`config.mk`:
```
export PLATFORM = asap7
export DESIGN_NAME = key_debounce4
export DESIGN_NICKNAME = d
export VERILOG_FILES = /design/src/rtl/key_debounce4_pkg.sv /design/src/rtl/key_debounce_ch.sv /design/src/rtl/key_debounce4.sv
export SDC_FILE = /design/constraint.sdc
export NUM_CORES = 1
export LEC_CHECK = 0
export BUFFER_PORTS_ARGS = -buffer_cell BUFx4_ASAP7_75t_R
export CAP_MARGIN = 10
export CORE_MARGIN = 2
export CORE_UTILIZATION = 67
export CORNER = BC
export CTS_BUF_LIST = BUFx8_ASAP7_75t_R BUFx16f_ASAP7_75t_R
export CTS_CLUSTER_DIAMETER = 15
export DETAILED_ROUTE_END_ITERATION = 16
export MAX_ROUTING_LAYER = M5
export PLACE_DENSITY = 0.92
export SLEW_MARGIN = 30
export SYNTH_ARGS = -nofsm -noshare
export SYNTH_HDL_FRONTEND = slang
export SYNTH_SLANG_ARGS = --single-unit
```
`constraint.sdc`:
```
# times in ps, capacitances in fF
create_clock -name clk -period 510 [get_ports clk]
set_input_delay 127.5 -clock clk [delete_from_list [all_inputs] [get_ports clk]]
set_output_delay 127.5 -clock clk [all_outputs]
set_load 2 [all_outputs]
```
`src/rtl/key_debounce4_pkg.sv`:
```
// Shared types and constants for the four-key push-button debouncer.
package key_debounce4_pkg;

  localparam int unsigned NUM_KEYS         = 4;
  localparam int unsigned CNT_W            = 24;
  localparam int unsigned DEBOUNCE_DEFAULT = 1000000;

  typedef enum logic [1:0] {
    IDLE      = 2'd0,
    PRESS_CHK = 2'd1,
    PRESSED   = 2'd2,
    REL_CHK   = 2'd3
  } deb_state_e;

  // Debounced level is "pressed" until a candidate release has qualified.
  function automatic logic key_down(input deb_state_e s);
    return (s == PRESSED) || (s == REL_CHK);
  endfunction

endpackage

```
`src/rtl/key_debounce_ch.sv`:
```
// One debounce channel: 2-flop synchronizer, stability FSM with counter,
// registered press/release pulses and an LED that toggles on every press.
module key_debounce_ch
  import key_debounce4_pkg::*;
#(
  parameter int unsigned DEBOUNCE_CYCLES = DEBOUNCE_DEFAULT
) (
  input  logic clk,
  input  logic rst_n,
  input  logic key,
  output logic key_state,
  output logic key_press,
  output logic key_release,
  output logic led
);

  localparam logic [CNT_W-1:0] CNT_LAST = CNT_W'(DEBOUNCE_CYCLES - 1);

  logic [1:0]       sync_q;
  logic             key_sync;
  deb_state_e       state_q, state_d;
  logic [CNT_W-1:0] cnt_q, cnt_d;
  logic             key_state_q, key_state_d;
  logic             press_q, press_d;
  logic             rel_q, rel_d;
  logic             led_q;

  // Raw key is asynchronous; idle level of the active-low button is 1.
  always_ff @(posedge clk or negedge rst_n) begin
    if (!rst_n) begin
      sync_q <= 2'b11;
    end else begin
      sync_q <= {sync_q[0], key};
    end
  end

  assign key_sync = sync_q[1];

  always_ff @(posedge clk or negedge rst_n) begin
    if (!rst_n) begin
      state_q <= IDLE;
      cnt_q   <= '0;
    end else begin
      state_q <= state_d;
      cnt_q   <= cnt_d;
    end
  end

  // A check state commits once the counter has seen the full window.
  always_comb begin
    state_d = state_q;
    cnt_d   = cnt_q;
    press_d = 1'b0;
    rel_d   = 1'b0;
    case (state_q)
      IDLE: begin
        if (!key_sync) begin
          state_d = PRESS_CHK;
          cnt_d   = '0;
        end
      end
      PRESS_CHK: begin
        if (cnt_q == CNT_LAST) begin
          state_d = PRESSED;
          cnt_d   = '0;
          press_d = 1'b1;
        end else if (key_sync) begin
          state_d = IDLE;
          cnt_d   = '0;
        end else begin
          cnt_d = cnt_q + CNT_W'(1);
        end
      end
      PRESSED: begin
        if (key_sync) begin
          state_d = REL_CHK;
          cnt_d   = '0;
        end
      end
      REL_CHK: begin
        if (cnt_q == CNT_LAST) begin
          state_d = IDLE;
          cnt_d   = '0;
          rel_d   = 1'b1;
        end else if (!key_sync) begin
          state_d = PRESSED;
          cnt_d   = '0;
        end else begin
          cnt_d = cnt_q + CNT_W'(1);
        end
      end
      default: begin
        state_d = IDLE;
        cnt_d   = '0;
      end
    endcase
    key_state_d = key_down(state_d);
  end

  // Outputs registered alongside the state so key_state tracks it exactly.
  always_ff @(posedge clk or negedge rst_n) begin
    if (!rst_n) begin
      key_state_q <= 1'b0;
      press_q     <= 1'b0;
      rel_q       <= 1'b0;
      led_q       <= 1'b0;
    end else begin
      key_state_q <= key_state_d;
      press_q     <= press_d;
      rel_q       <= rel_d;
      led_q       <= led_q ^ press_q;
    end
  end

  assign key_state   = key_state_q;
  assign key_press   = press_q;
  assign key_release = rel_q;
  assign led         = led_q;

endmodule

```
`src/rtl/key_debounce4.sv`:
```
// Four independent push-button debounce channels driving the board LEDs.
module key_debounce4
  import key_debounce4_pkg::*;
#(
  parameter int unsigned DEBOUNCE_CYCLES = DEBOUNCE_DEFAULT
) (
  input  logic                clk,
  input  logic                rst_n,
  input  logic [NUM_KEYS-1:0] key,
  output logic [NUM_KEYS-1:0] key_state,
  output logic [NUM_KEYS-1:0] key_press,
  output logic [NUM_KEYS-1:0] key_release,
  output logic [NUM_KEYS-1:0] led
);

  for (genvar i = 0; i < NUM_KEYS; i++) begin : g_ch
    key_debounce_ch #(
      .DEBOUNCE_CYCLES(DEBOUNCE_CYCLES)
    ) u_ch (
      .clk        (clk),
      .rst_n      (rst_n),
      .key        (key[i]),
      .key_state  (key_state[i]),
      .key_press  (key_press[i]),
      .key_release(key_release[i]),
      .led        (led[i])
    );
  end

endmodule

```
==> qor.yml, run 1 <==
status: "finished clean"
finalPower_w: 0.0008080
yosysSeqAreaShare_pct: 45.38
hold_class: "reg2reg"
synth_comb_area_leader: "simple AND/OR/NAND/NOR gates"
io_buffers: 21
post_cts_resized: 0
synth_top_area_share_pct: 45.38
wl_per_cell_um: 2.128
dieArea_um2: 270.0
dr.pass1.iters: 4
rsz0062_at_grt: "false"
place_hpwl_um: 1263
drt_first_iter_violations: 297
die_h_um: 16.43
synth-simple-area-share_pct: 24.77
numCtsBuffers: 17
place.gp.congestion: 0.6162
max_freq_mhz: 3561
holdBufCountCts: 0
dp_slack_ps: 246.7
cts_tree: "built"
worst_path_largest_cell_delay_ps: 52
synth_seq_cells: 124
via_per_inst: 7.844
antenna_cells: 0
cp-start-kind: "flop"
synth_compound_area_share_pct: 18.45
worst_pin_slew_ps: 116.6
ys_warn_count: 1
wl_um: 2043
endpoint_kind: "primary output"
overflow: 0
grt_max_degree: 125
fin_nets: 863
root_buffer: "BUFx8"
syn_area_um2: 103.6
cts_max_path_buffers: 2
synth_area_per_cell_um2: 0.1388
cap_violations: 0
areaGrowthSynthToFinish_pct: 12.91
multi_input_area_um2: 47.98
clk_latency_ps: 59
synthAdderAreaFrac_pct: 0
syn_inst: 746
max-slew-margin-rel_pct: 63.57
worstPathCellList: "INVx1, BUFx4"
top_level_ports: 22
post-route-drc-count: 0
synth-main-ff-cell: "DFFASRHQNx1"
crit_type: "reg2out"
nFillCells: 588
setup_viol: 0
hold_viol: 0
m4_length_um: 218
drv_slew: 0
register_area_um2: 47.01
postCtsSetupRepairBufs: 0
m2Wirelength_um: 670
worstPathArrival_ps: 153
core_area_um2: 150.2
start_util_pct: 68.94
finalCritPeriodShare_pct: 55.06
power_leakage_nw: 56.60
period_needed_ps: 280.8
m3_length_um: 1119
grt_pass1_vias: 6569
synthTopCellsByArea: "DFFASRHQNx1, AO21x1, INVx1"
fin_area_um2: 116.9
powerDensity_nw_per_um2: 6909
cp.required_ps: 383
track_usage_pct: 11.58
ant_nets: 0
timing.critical_path.slowest_stage_cell: "DFFASRHQNx1"
die_w_um: 16.43
yosys.area.top_type: "DFFASRHQNx1"
synth_xor_xnor_area_share_pct: 3.097
async_reset_ff_share_pct: 100.0
vias: 7530
fin_ws_ps: 229.2
synth_cell_types: 36
cts_sinks: 124
place_area_um2: 109.6
tns_ps: 0
rows: 45
cts.htree.levels: 4
skew_ps: 5.069
grt_pass1_wl_um: 3202
drive_gt1_share_pct: 19.66
cp_max_fo: 4
clk_transition_reported_paths_ps: 10
ir_drop_uv: 3663
[cell families (layout without fill, tap and decap cells)]
kind of cell	count (synthesis)	after routing
other cells	1	124
compound gates	179	179
buf+inv	154	155
flops	124	124
xor+xnor	20	20
simple gates	268	268
[path summary, 6_finish.rpt]
kind                                        start                     end  slack, ps  cells past startpoint
min in group asynchronous                   rst_n  g_ch[1].u_ch.cnt_q[13]         77                      1
max reg2reg                g_ch[1].u_ch.cnt_q[16]  g_ch[1].u_ch.cnt_q[10]        240                      5
min                        g_ch[2].u_ch.sync_q[0]  g_ch[2].u_ch.sync_q[1]         30                      1
max                        g_ch[1].u_ch.key_state            key_state[1]        229                      2
max in group asynchronous                   rst_n  g_ch[2].u_ch.sync_q[0]        303                      3
min reg2reg                g_ch[2].u_ch.sync_q[0]  g_ch[2].u_ch.sync_q[1]         30                      1
[worst max-delay path, delay by kind of cell, from the launching register on]
family	cells	cell delay (ps)
flip-flops	1	52
buffers and inverters	2	42
[synthesized netlist by cell type, types with 2 or more instances]
cell / count
AOI21x1: 7
NAND2x1: 27
OAI22x1: 2
AND5x1: 9
OR3x1: 44
NOR2x1: 29
AO21x1: 86
AO22x1: 2
OAI21x1: 20
BUFx3: 8
OR4x1: 31
OR2x2: 22
OA211x2: 10
AND4x1: 21
OA21x2: 28
XOR2x2: 14
NOR3x1: 6
AO31x2: 5
INVx1: 100
AND2x2: 23
XNOR2x2: 6
OA22x2: 4
AND3x1: 32
OR4x2: 3
OR5x1: 19
OA31x2: 3
BUFx2: 44
DFFASRHQNx1: 124
AO32x1: 10
[metrics by stage]
stage                     std cells  util [%]  hold WS, ps
after floorplan                 869         -        30.83
after global placement          926     72.92        31.56
after detailed placement        926     72.92        31.40
after CTS                       958     77.41        29.89
after global routing            960     77.84        30.66
final                           960     77.84        30.29
[layout make-up]
type                    count  share of cell area [%]
repair buffers             23                   2.381
flip-flops and latches    124                   40.19
tie cells                 124                   4.638
clock buffers              22                   5.286
clock inverters            10                  0.4862
inverters                 100                   3.740
well taps                  90                   2.244
multi-input cells         467                   41.03
[layer usage]
| metal | GRT usage (%) | vias to the layer above | share of wire, % |
|---|---|---|---|
| M7 | - | - | 0 |
| M6 | - | 0 | 0 |
| M5 | 1.978 | 0 | 1.7 |
| M4 | 1.871 | 45 | 11 |
| M3 | 18.92 | 644 | 55 |
| M2 | 20.27 | 4143 | 33 |
| M1 | - | 2698 | - |
[flip-flops by register name, indices dropped and copies added, names as in the netlist]
register / flops
g_ch.u_ch.cnt_q: 96
g_ch.u_ch.key_press: 4
g_ch.u_ch.key_release: 4
g_ch.u_ch.key_state: 4
g_ch.u_ch.led: 4
g_ch.u_ch.state_q: 4
g_ch.u_ch.sync_q: 8
[placed cells by master, fill, tap and decap left out, drive strengths merged, types with 7 or more instances in the layout]
master,netlist,routed
AND2,23,23
AND3,32,32
AND4,21,21
AND5,9,9
AO21,86,86
AO32,10,10
AOI21,7,7
BUF,54,45
DFFASRHQN,124,124
INV,100,110
NAND2,27,27
NOR2,29,29
OA21,28,28
OA211,10,10
OAI21,20,20
OR2,22,22
OR3,45,45
OR4,34,34
OR5,19,19
TIEHI,1,124
XOR2,14,14
[where the power goes]
group,internal (W),total [W],switching [W]
clock,0.000347,0.000519,0.000172
sequential,0.000219,0.000228,0.00000864
combinational,0.0000214,0.0000609,0.0000395
total,0.000588,0.000808,0.000220
Power figures use the tool's default switching activity.
==> run 2: changes to the inputs <==
--- a/config.mk
+++ b/config.mk
@@ -5,16 +5,17 @@
 export SDC_FILE = /design/constraint.sdc
 export NUM_CORES = 1
 export LEC_CHECK = 0
+export ABC_AREA = 1
 export BUFFER_PORTS_ARGS = -buffer_cell BUFx4_ASAP7_75t_R
 export CAP_MARGIN = 10
 export CORE_MARGIN = 2
-export CORE_UTILIZATION = 67
+export CORE_UTILIZATION = 63
 export CORNER = BC
 export CTS_BUF_LIST = BUFx8_ASAP7_75t_R BUFx16f_ASAP7_75t_R
 export CTS_CLUSTER_DIAMETER = 15
 export DETAILED_ROUTE_END_ITERATION = 16
 export MAX_ROUTING_LAYER = M5
-export PLACE_DENSITY = 0.92
+export PLACE_DENSITY = 0.87
 export SLEW_MARGIN = 30
 export SYNTH_ARGS = -nofsm -noshare
 export SYNTH_HDL_FRONTEND = slang
==> constraint.sdc (replaced) <==
# times in ps, capacitances in fF
create_clock -name clk -period 271 [get_ports clk]
set_input_delay 67.75 -clock clk [delete_from_list [all_inputs] [get_ports clk]]
set_output_delay 67.75 -clock clk [all_outputs]
set_load 2 [all_outputs]
==> run 2 against run 1 <==
Combinational power increased by 150%; critical path depth unchanged; flip-flop and latch count unchanged; area after synthesis increased by 14%; core utilization decreased by 5.4 points; via count decreased by 4.0%; clock skew increased by 1.5 ps.
==> qor.yml, run 2 <==
numCtsBuffers: 17  # unchanged
timing.critical_path.slowest_stage_cell: "DFFASRHQNx1"  # unchanged
top_regs: "g_ch.u_ch.cnt_q (96), g_ch.u_ch.sync_q (8)"  # unchanged
largest_reg_flops: 96  # unchanged
synthTopCellsByArea: "DFFASRHQNx1, NAND2x1, NOR2x1"  # was DFFASRHQNx1, AO21x1, INVx1
mostFrequentLayoutCell: "NAND2x1"
track_usage_pct: 9.763  # was 11.58%
m4_length_um: 137  # was 218 um
setup_viol: 0  # unchanged
fin_area_um2: 133.1  # was 116.9 um2
drt_first_iter_violations: 194  # was 297
vias: 7231  # was 7,530
endpoint_kind: "primary output"  # unchanged
netlist_top_cells_count: "NAND2x1, DFFASRHQNx1, INVx1"  # was DFFASRHQNx1, INVx1, AO21x1
overflow: 0  # unchanged
grt_pass1_wl_um: 3201  # was 3202 um
die_h_um: 17.68  # was 16.43 um
holdPathEnd: "g_ch[2].u_ch.sync_q[0]"  # was g_ch[2].u_ch.sync_q[1]
yosysMostFrequentCell: "NAND2x1"  # was DFFASRHQNx1
wl_um: 1868  # was 2043 um
cts_max_path_buffers: 2  # unchanged
dieArea_um2: 312.5  # was 270.0 um2
period_needed_ps: 223.9
synth_cell_types: 34  # was 36
worstPathCellList: "INVx1, BUFx4"  # unchanged
clk_transition_reported_paths_ps: 10  # about the same
max_freq_mhz: 4467
status: "finished clean"  # unchanged
clk_latency_ps: 60  # was 59 ps
cap_violations: 0  # unchanged
crit_type: "reg2out"  # unchanged
yosys.area.top_type: "DFFASRHQNx1"  # unchanged
powerDensity_nw_per_um2: 11990  # was 6909 nW/um2
core_area_um2: 183.7  # was 150.2 um2
hold_viol: 0  # unchanged
cp-start-kind: "flop"  # unchanged
m2Wirelength_um: 721  # was 670 um
r2r_start: "g_ch[3].u_ch.key_state"  # was g_ch[1].u_ch.cnt_q[16]
whs_path_depth: 1  # unchanged
cp_max_fo: 5  # was 4
finalCritPeriodShare_pct: 82.61
async_reset_ff_share_pct: 100.0  # unchanged
rsz0062_at_grt: "false"  # unchanged
skew_ps: 6.523  # was 5.069 ps
holdBufCountCts: 0  # unchanged
grt_pass1_vias: 6907  # was 6,569
tns_ps: 0  # unchanged
ys_warn_count: 1  # unchanged
antenna_cells: 0  # unchanged
fin_ws_ps: 47.12  # was 229.2 ps
ir_drop_uv: 5333  # was 3663 uV
areaGrowthSynthToFinish_pct: 12.95  # was 12.91%
drive_gt1_share_pct: 19.92  # was 19.66%
power_leakage_nw: 66.41  # was 56.60 nW
top_level_ports: 22  # unchanged
syn_area_um2: 117.9  # was 103.6 um2
synth-main-ff-cell: "DFFASRHQNx1"  # unchanged
worstReg2RegEnd: "g_ch[3].u_ch.cnt_q[21]"  # was g_ch[1].u_ch.cnt_q[10]
drv_slew: 0  # unchanged
min_from: "key[2]"  # was g_ch[2].u_ch.sync_q[0]
start_util_pct: 64.17  # was 68.94%
dr.pass1.iters: 4  # unchanged
max-slew-margin-rel_pct: 49.72  # was 63.57%
cts.htree.levels: 4  # unchanged
rows: 50  # was 45
ant_nets: 0  # unchanged
root_buffer: "BUFx8"  # unchanged
worst_pin_slew_ps: 160.9  # was 116.6 ps
m3_length_um: 980  # was 1119 um
dp_slack_ps: 62.09  # was 246.7 ps
grt_max_degree: 58  # was 125
regMostFlops: "g_ch.u_ch.cnt_q"  # unchanged
die_w_um: 17.68  # was 16.43 um
place_hpwl_um: 1389  # was 1263 um
rr_worst_depth: 7  # was 5
wl_per_cell_um: 1.692  # was 2.128 um
synth_seq_cells: 124  # unchanged
synth_top_area_share_pct: 39.88  # was 45.38%
worstPathArrival_ps: 156  # was 153 ps
io_buffers: 21  # unchanged
place_area_um2: 126.3  # was 109.6 um2
place.gp.congestion: 0.6189  # was 0.6162
post-route-drc-count: 0  # unchanged
synth_area_per_cell_um2: 0.1382  # was 0.1388 um2
postCtsSetupRepairBufs: 0  # unchanged
fin_nets: 998  # was 863
worst_path_largest_cell_delay_ps: 57  # was 52 ps
post_cts_resized: 0  # unchanged
cts_tree: "built"  # unchanged
final_cell_mix: "NAND2x1, DFFASRHQNx1, TIEHIx1"  # was DFFASRHQNx1, TIEHIx1, INVx1
cp.required_ps: 203  # was 383 ps
cts_sinks: 124  # unchanged
rrSetupSlack_ps: 51  # was 240 ps
hold_class: "in2reg"  # was reg2reg
yosysSeqAreaShare_pct: 39.88  # was 45.38%
via_per_inst: 6.550  # was 7.844
syn_inst: 853  # was 746
## run 2: changes by cell type after synthesis, sizes merged, moves of 26 or more
cell,before,now
NOR2,29,113
OAI22,2,28
NAND3,1,27
AO21,86,23
AOI21,7,33
OR3,45,1
NAND2,27,128
OR4,34,4
XOR2,14,50
## run 2: power breakdown
| part | internal, W | switching [W] |
|---|---|---|
| Combinational | 0.0000563 | 0.0000935 |
| Sequential | 0.000429 | 0.0000258 |
| Clock | 0.000670 | 0.000321 |
## run 2: how the worst max path moves through the flow
stage,start,to,slack (ps),cells past startpoint
3_5_place_dp,g_ch[3].u_ch.cnt_q[0],g_ch[3].u_ch.cnt_q[16],62,7
6_report,g_ch[0].u_ch.key_state,key_state[0],47,2
2_1_floorplan,g_ch[1].u_ch.cnt_q[0],g_ch[1].u_ch.cnt_q[2],75,7
4_1_cts,g_ch[0].u_ch.key_state,key_state[0],46,2
5_1_grt,g_ch[0].u_ch.key_state,key_state[0],41,2
3_3_place_gp,g_ch[3].u_ch.cnt_q[17],g_ch[3].u_ch.cnt_q[17],64,8
## run 2: kinds of logic after synthesis
group                  after synthesis  synth area share (%)
AO/OA/AOI/OAI                      139                 13.74
AND/OR/NAND/NOR                    370                 30.82
flip-flops                         124                 39.88
XOR/XNOR                            60                 8.176
other                                1               0.03711
buffers and inverters              159                 7.347
## run 2: through the flow
step                hold WS [ps]  std cells  power (W)  util, %
global route               8.934       1104   0.001638    72.48
global placement           31.16       1073  0.0006071    68.75
CTS                        11.71       1104   0.001601    72.48
floorplan                  30.83        976  0.0005822        -
detailed placement         31.91       1073  0.0006097    68.75
finish                     11.41       1104   0.001596    72.48
## run 2: final cells by class
| cell class | count | area (um2) |
|---|---|---|
| tap | 100 | 2.916 |
| tie | 124 | 5.424 |
| sequential | 124 | 47.01 |
| inverter | 123 | 5.468 |
| timing repair buffer | 33 | 3.310 |
| fill | 891 | 50.56 |
| clock inverter | 8 | 0.4957 |
| multi-input combinational | 569 | 62.17 |
| clock buffer | 23 | 6.357 |
## run 2: worst max-delay path, delay by kind of cell, from the launching register on
family	cells	cell delay (ps)
DFF	1	57
buffers and inverters	2	41
## run 2: routing by layer
metal  track usage, %  up-vias  share of wire, %
M2              17.63     4044                39
M7                  -        -                 0
M4              1.658       32               7.3
M1                  -     2834                 -
M5              1.707        0               1.5
M6                  -        0                 0
M3              15.40      321                52
==> run 3: changes to the inputs <==
--- a/config.mk
+++ b/config.mk
@@ -5,17 +5,17 @@
 export SDC_FILE = /design/constraint.sdc
 export NUM_CORES = 1
 export LEC_CHECK = 0
-export ABC_AREA = 1
+export ABC_AREA = 0
 export BUFFER_PORTS_ARGS = -buffer_cell BUFx4_ASAP7_75t_R
 export CAP_MARGIN = 10
 export CORE_MARGIN = 2
-export CORE_UTILIZATION = 63
+export CORE_UTILIZATION = 56
 export CORNER = BC
 export CTS_BUF_LIST = BUFx8_ASAP7_75t_R BUFx16f_ASAP7_75t_R
 export CTS_CLUSTER_DIAMETER = 15
 export DETAILED_ROUTE_END_ITERATION = 16
 export MAX_ROUTING_LAYER = M5
-export PLACE_DENSITY = 0.87
+export PLACE_DENSITY = 0.83
 export SLEW_MARGIN = 30
 export SYNTH_ARGS = -nofsm -noshare
 export SYNTH_HDL_FRONTEND = slang
==> constraint.sdc (replaced) <==
# times in ps, capacitances in fF
create_clock -name clk -period 198 [get_ports clk]
set_input_delay 49.5 -clock clk [delete_from_list [all_inputs] [get_ports clk]]
set_output_delay 49.5 -clock clk [all_outputs]
set_load 2 [all_outputs]
==> run 3 against run 2 <==
The run now ends with negative setup slack unresolved; register-to-register slack worse by 69 ps; final cell count up 6.1%; via count increased by 15%; critical path depth grew 4; die area fell by 0.89%; clock power grew 28%; first-iteration DRC count grew 18%; clock-buffer cell count fell by 6; core utilization up 4.9 points; sequential power is 26% higher; wire length is 22% higher; critical path type is now reg2reg; largest cell class unchanged; highest routed layer unchanged.
==> qor.yml, run 3 (synthesized netlist as in run 1, its figures left out) <==
via_per_inst: 7.126  # was 6.550
regMostFlops: "g_ch.u_ch.cnt_q"  # unchanged
worstPathArrival_ps: 267  # was 156 ps
final_cell_mix: "BUFx3, DFFASRHQNx1, TIEHIx1"  # was NAND2x1, DFFASRHQNx1, TIEHIx1
die_h_um: 17.60  # was 17.68 um
setup_viol: 76  # was 0
rr_worst_depth: 6  # was 7
cp.required_ps: 249  # was 203 ps
grt_pass1_vias: 7495  # was 6,907
grtUsagem3_pct: 18.66  # was 15.40%
vias: 8344  # was 7,231
grt.busiest_layer: "M2"  # unchanged
cts_tree: "built"  # unchanged
powerDensity_nw_per_um2: 14970  # was 11,990 nW/um2
nFillCells: 765  # was 891
cts_sinks: 124  # unchanged
cts.htree.levels: 4  # unchanged
hold_viol: 0  # unchanged
dieArea_um2: 309.7  # was 312.5 um2
drt_first_iter_violations: 228  # was 194
period_needed_ps: 216.1
drive_gt1_share_pct: 37.65  # was 19.92%
track_usage_pct: 11.44  # was 9.763%
root_buffer: "BUFx8"  # unchanged
cp_max_fo: 6  # was 5
core_area_um2: 178.6  # was 183.7 um2
endpoint_kind: "flop"  # was primary output
start_util_pct: 57.99  # was 64.17%
antenna_cells: 0  # unchanged
numCtsBuffers: 17  # unchanged
drv_slew: 0  # unchanged
violations: "negative setup slack"
clk_latency_ps: 59  # was 60 ps
die_w_um: 17.60  # was 17.68 um
hold_class: "in2async"  # was in2reg
overflow: 0  # unchanged
cap_violations: 0  # unchanged
clk_transition_reported_paths_ps: 10  # about the same
top_regs: "g_ch.u_ch.cnt_q (96), g_ch.u_ch.sync_q (8)"  # unchanged
grtUsagem4_pct: 1.824  # was 1.658%
largest_reg_flops: 96  # unchanged
ir_drop_uv: 7821  # was 5333 uV
place_hpwl_um: 1487  # was 1389 um
fin_nets: 1067  # was 998
finalPower_w: 0.002070  # was 0.001596 W
fin_ws_ps: -18.10  # was 47.12 ps
crit_type: "reg2reg"  # was reg2out
place.gp.congestion: 0.6462  # was 0.6189
wl_um: 2287  # was 1868 um
power_leakage_nw: 86.22  # was 66.41 nW
tns_ps: -732.6  # was 0 ps
max_freq_mhz: 4628
dr.pass1.iters: 4  # unchanged
mostFrequentLayoutCell: "BUFx3"  # was NAND2x1
io_buffers: 21  # unchanged
cts_max_path_buffers: 2  # unchanged
rsz0062_at_grt: "true"  # was false
post-route-drc-count: 0  # unchanged
wl_per_cell_um: 1.953  # was 1.692 um
gr-usage-m2_pct: 20.00  # was 17.63%
rows: 49  # was 50
cp-start-kind: "flop"  # unchanged
worst_pin_slew_ps: 68.67  # was 160.9 ps
top_level_ports: 22  # unchanged
skew_ps: 4.761  # was 6.523 ps
grt_pass1_wl_um: 3585  # was 3201 um
grt_max_degree: 28  # was 58
status: "complete, but fails checks"  # was finished clean
max-slew-margin-rel_pct: 78.54  # was 49.72%
areaGrowthSynthToFinish_pct: 33.47  # was 12.95%
finalCritPeriodShare_pct: 109.1
ant_nets: 0  # unchanged
==> run 3: cell count changes in the layout (fill, tap and decap cells not counted), sizes merged, moves of 17 or more <==
| cell | previous run | this run |
|---|---|---|
| BUF | 56 | 241 |
| NAND2 | 128 | 27 |
| NOR2 | 113 | 29 |
| AO21 | 23 | 86 |
| OR3 | 1 | 45 |
| XOR2 | 50 | 14 |
| OR4 | 4 | 34 |
| AOI21 | 33 | 7 |
| NAND3 | 27 | 1 |
| OAI22 | 28 | 2 |
| OR5 | 0 | 19 |
| INV | 131 | 114 |
==> run 3: final cells by class <==
| type | instances | area, um2 | share of cell area, % |
|---|---|---|---|
| flip-flops and latches | 124 | 47.01 | 34.00 |
| multi-input cells | 470 | 50.53 | 36.55 |
| clock inverters | 14 | 0.9914 | 0.7171 |
| tie cells | 124 | 5.424 | 3.923 |
| repair buffers | 224 | 21.65 | 15.66 |
| clock buffers | 17 | 5.307 | 3.839 |
| inverters | 100 | 4.476 | 3.238 |
| well taps | 98 | 2.858 | 2.067 |
==> run 3: metrics by stage <==
step                      hold WS (ps)  util [%]  area, um2  setup slack, ps  std cells
final                            2.096     77.40      138.2           -18.10       1171
after global routing             2.222     77.40      138.2           -21.49       1171
after CTS                        2.835     76.00      135.7           -15.00       1155
after detailed placement         31.06     69.68      124.5           -25.54       1088
after global placement           31.20     69.68      124.5           -22.88       1088
after floorplan                  23.71         -      110.0           -29.18        869
==> run 3: path summary, 6_finish.rpt <==
| path | slack (ps) | start | to |
|---|---|---|---|
| setup / recovery | -18 | g_ch[1].u_ch.cnt_q[17] | g_ch[1].u_ch.cnt_q[18] |
| hold / removal | 2 | rst_n | g_ch[0].u_ch.cnt_q[4] |
| setup reg to reg | -18 | g_ch[1].u_ch.cnt_q[17] | g_ch[1].u_ch.cnt_q[18] |
| hold reg to reg | 28 | g_ch[1].u_ch.sync_q[0] | g_ch[1].u_ch.sync_q[1] |
| max in group asynchronous | 134 | rst_n | g_ch[3].u_ch.cnt_q[22] |
| min in group clk | 7 | key[2] | g_ch[2].u_ch.sync_q[0] |
==> run 3: metal layers <==
| layer | wire length (um) | part of all wire [%] |
|---|---|---|
| M7 | 0 | 0 |
| M2 | 765 | 33 |
| M6 | 0 | 0 |
| M5 | 38 | 1.7 |
| M4 | 264 | 12 |
| M3 | 1218 | 53 |
==> run 3: critical path, cell delays in order (launching register included) <==
cell and delay [ps]:
DFFASRHQNx1 43, OR4x1 31, OR5x1 31, OR4x2 40, BUFx6f 18, OA211x2 26, OA22x2 19
==> run 3: timing repair <==
action,CTS,global route
pin swaps,35,48
hold endpoints to repair,4,0
setup endpoints to repair,93,100
hold buffers,4,0
resized for setup,30,22
gates cloned,8,1
setup buffers,24,15
==> run 3: power by group <==
part           internal, W  switching (W)  leakage (nW)  total [W]
clock             0.000798       0.000470          6.02    0.00127
combinational    0.0000999       0.000127          67.6   0.000227
sequential        0.000564      0.0000101          12.6   0.000574
total              0.00146       0.000607          86.2    0.00207
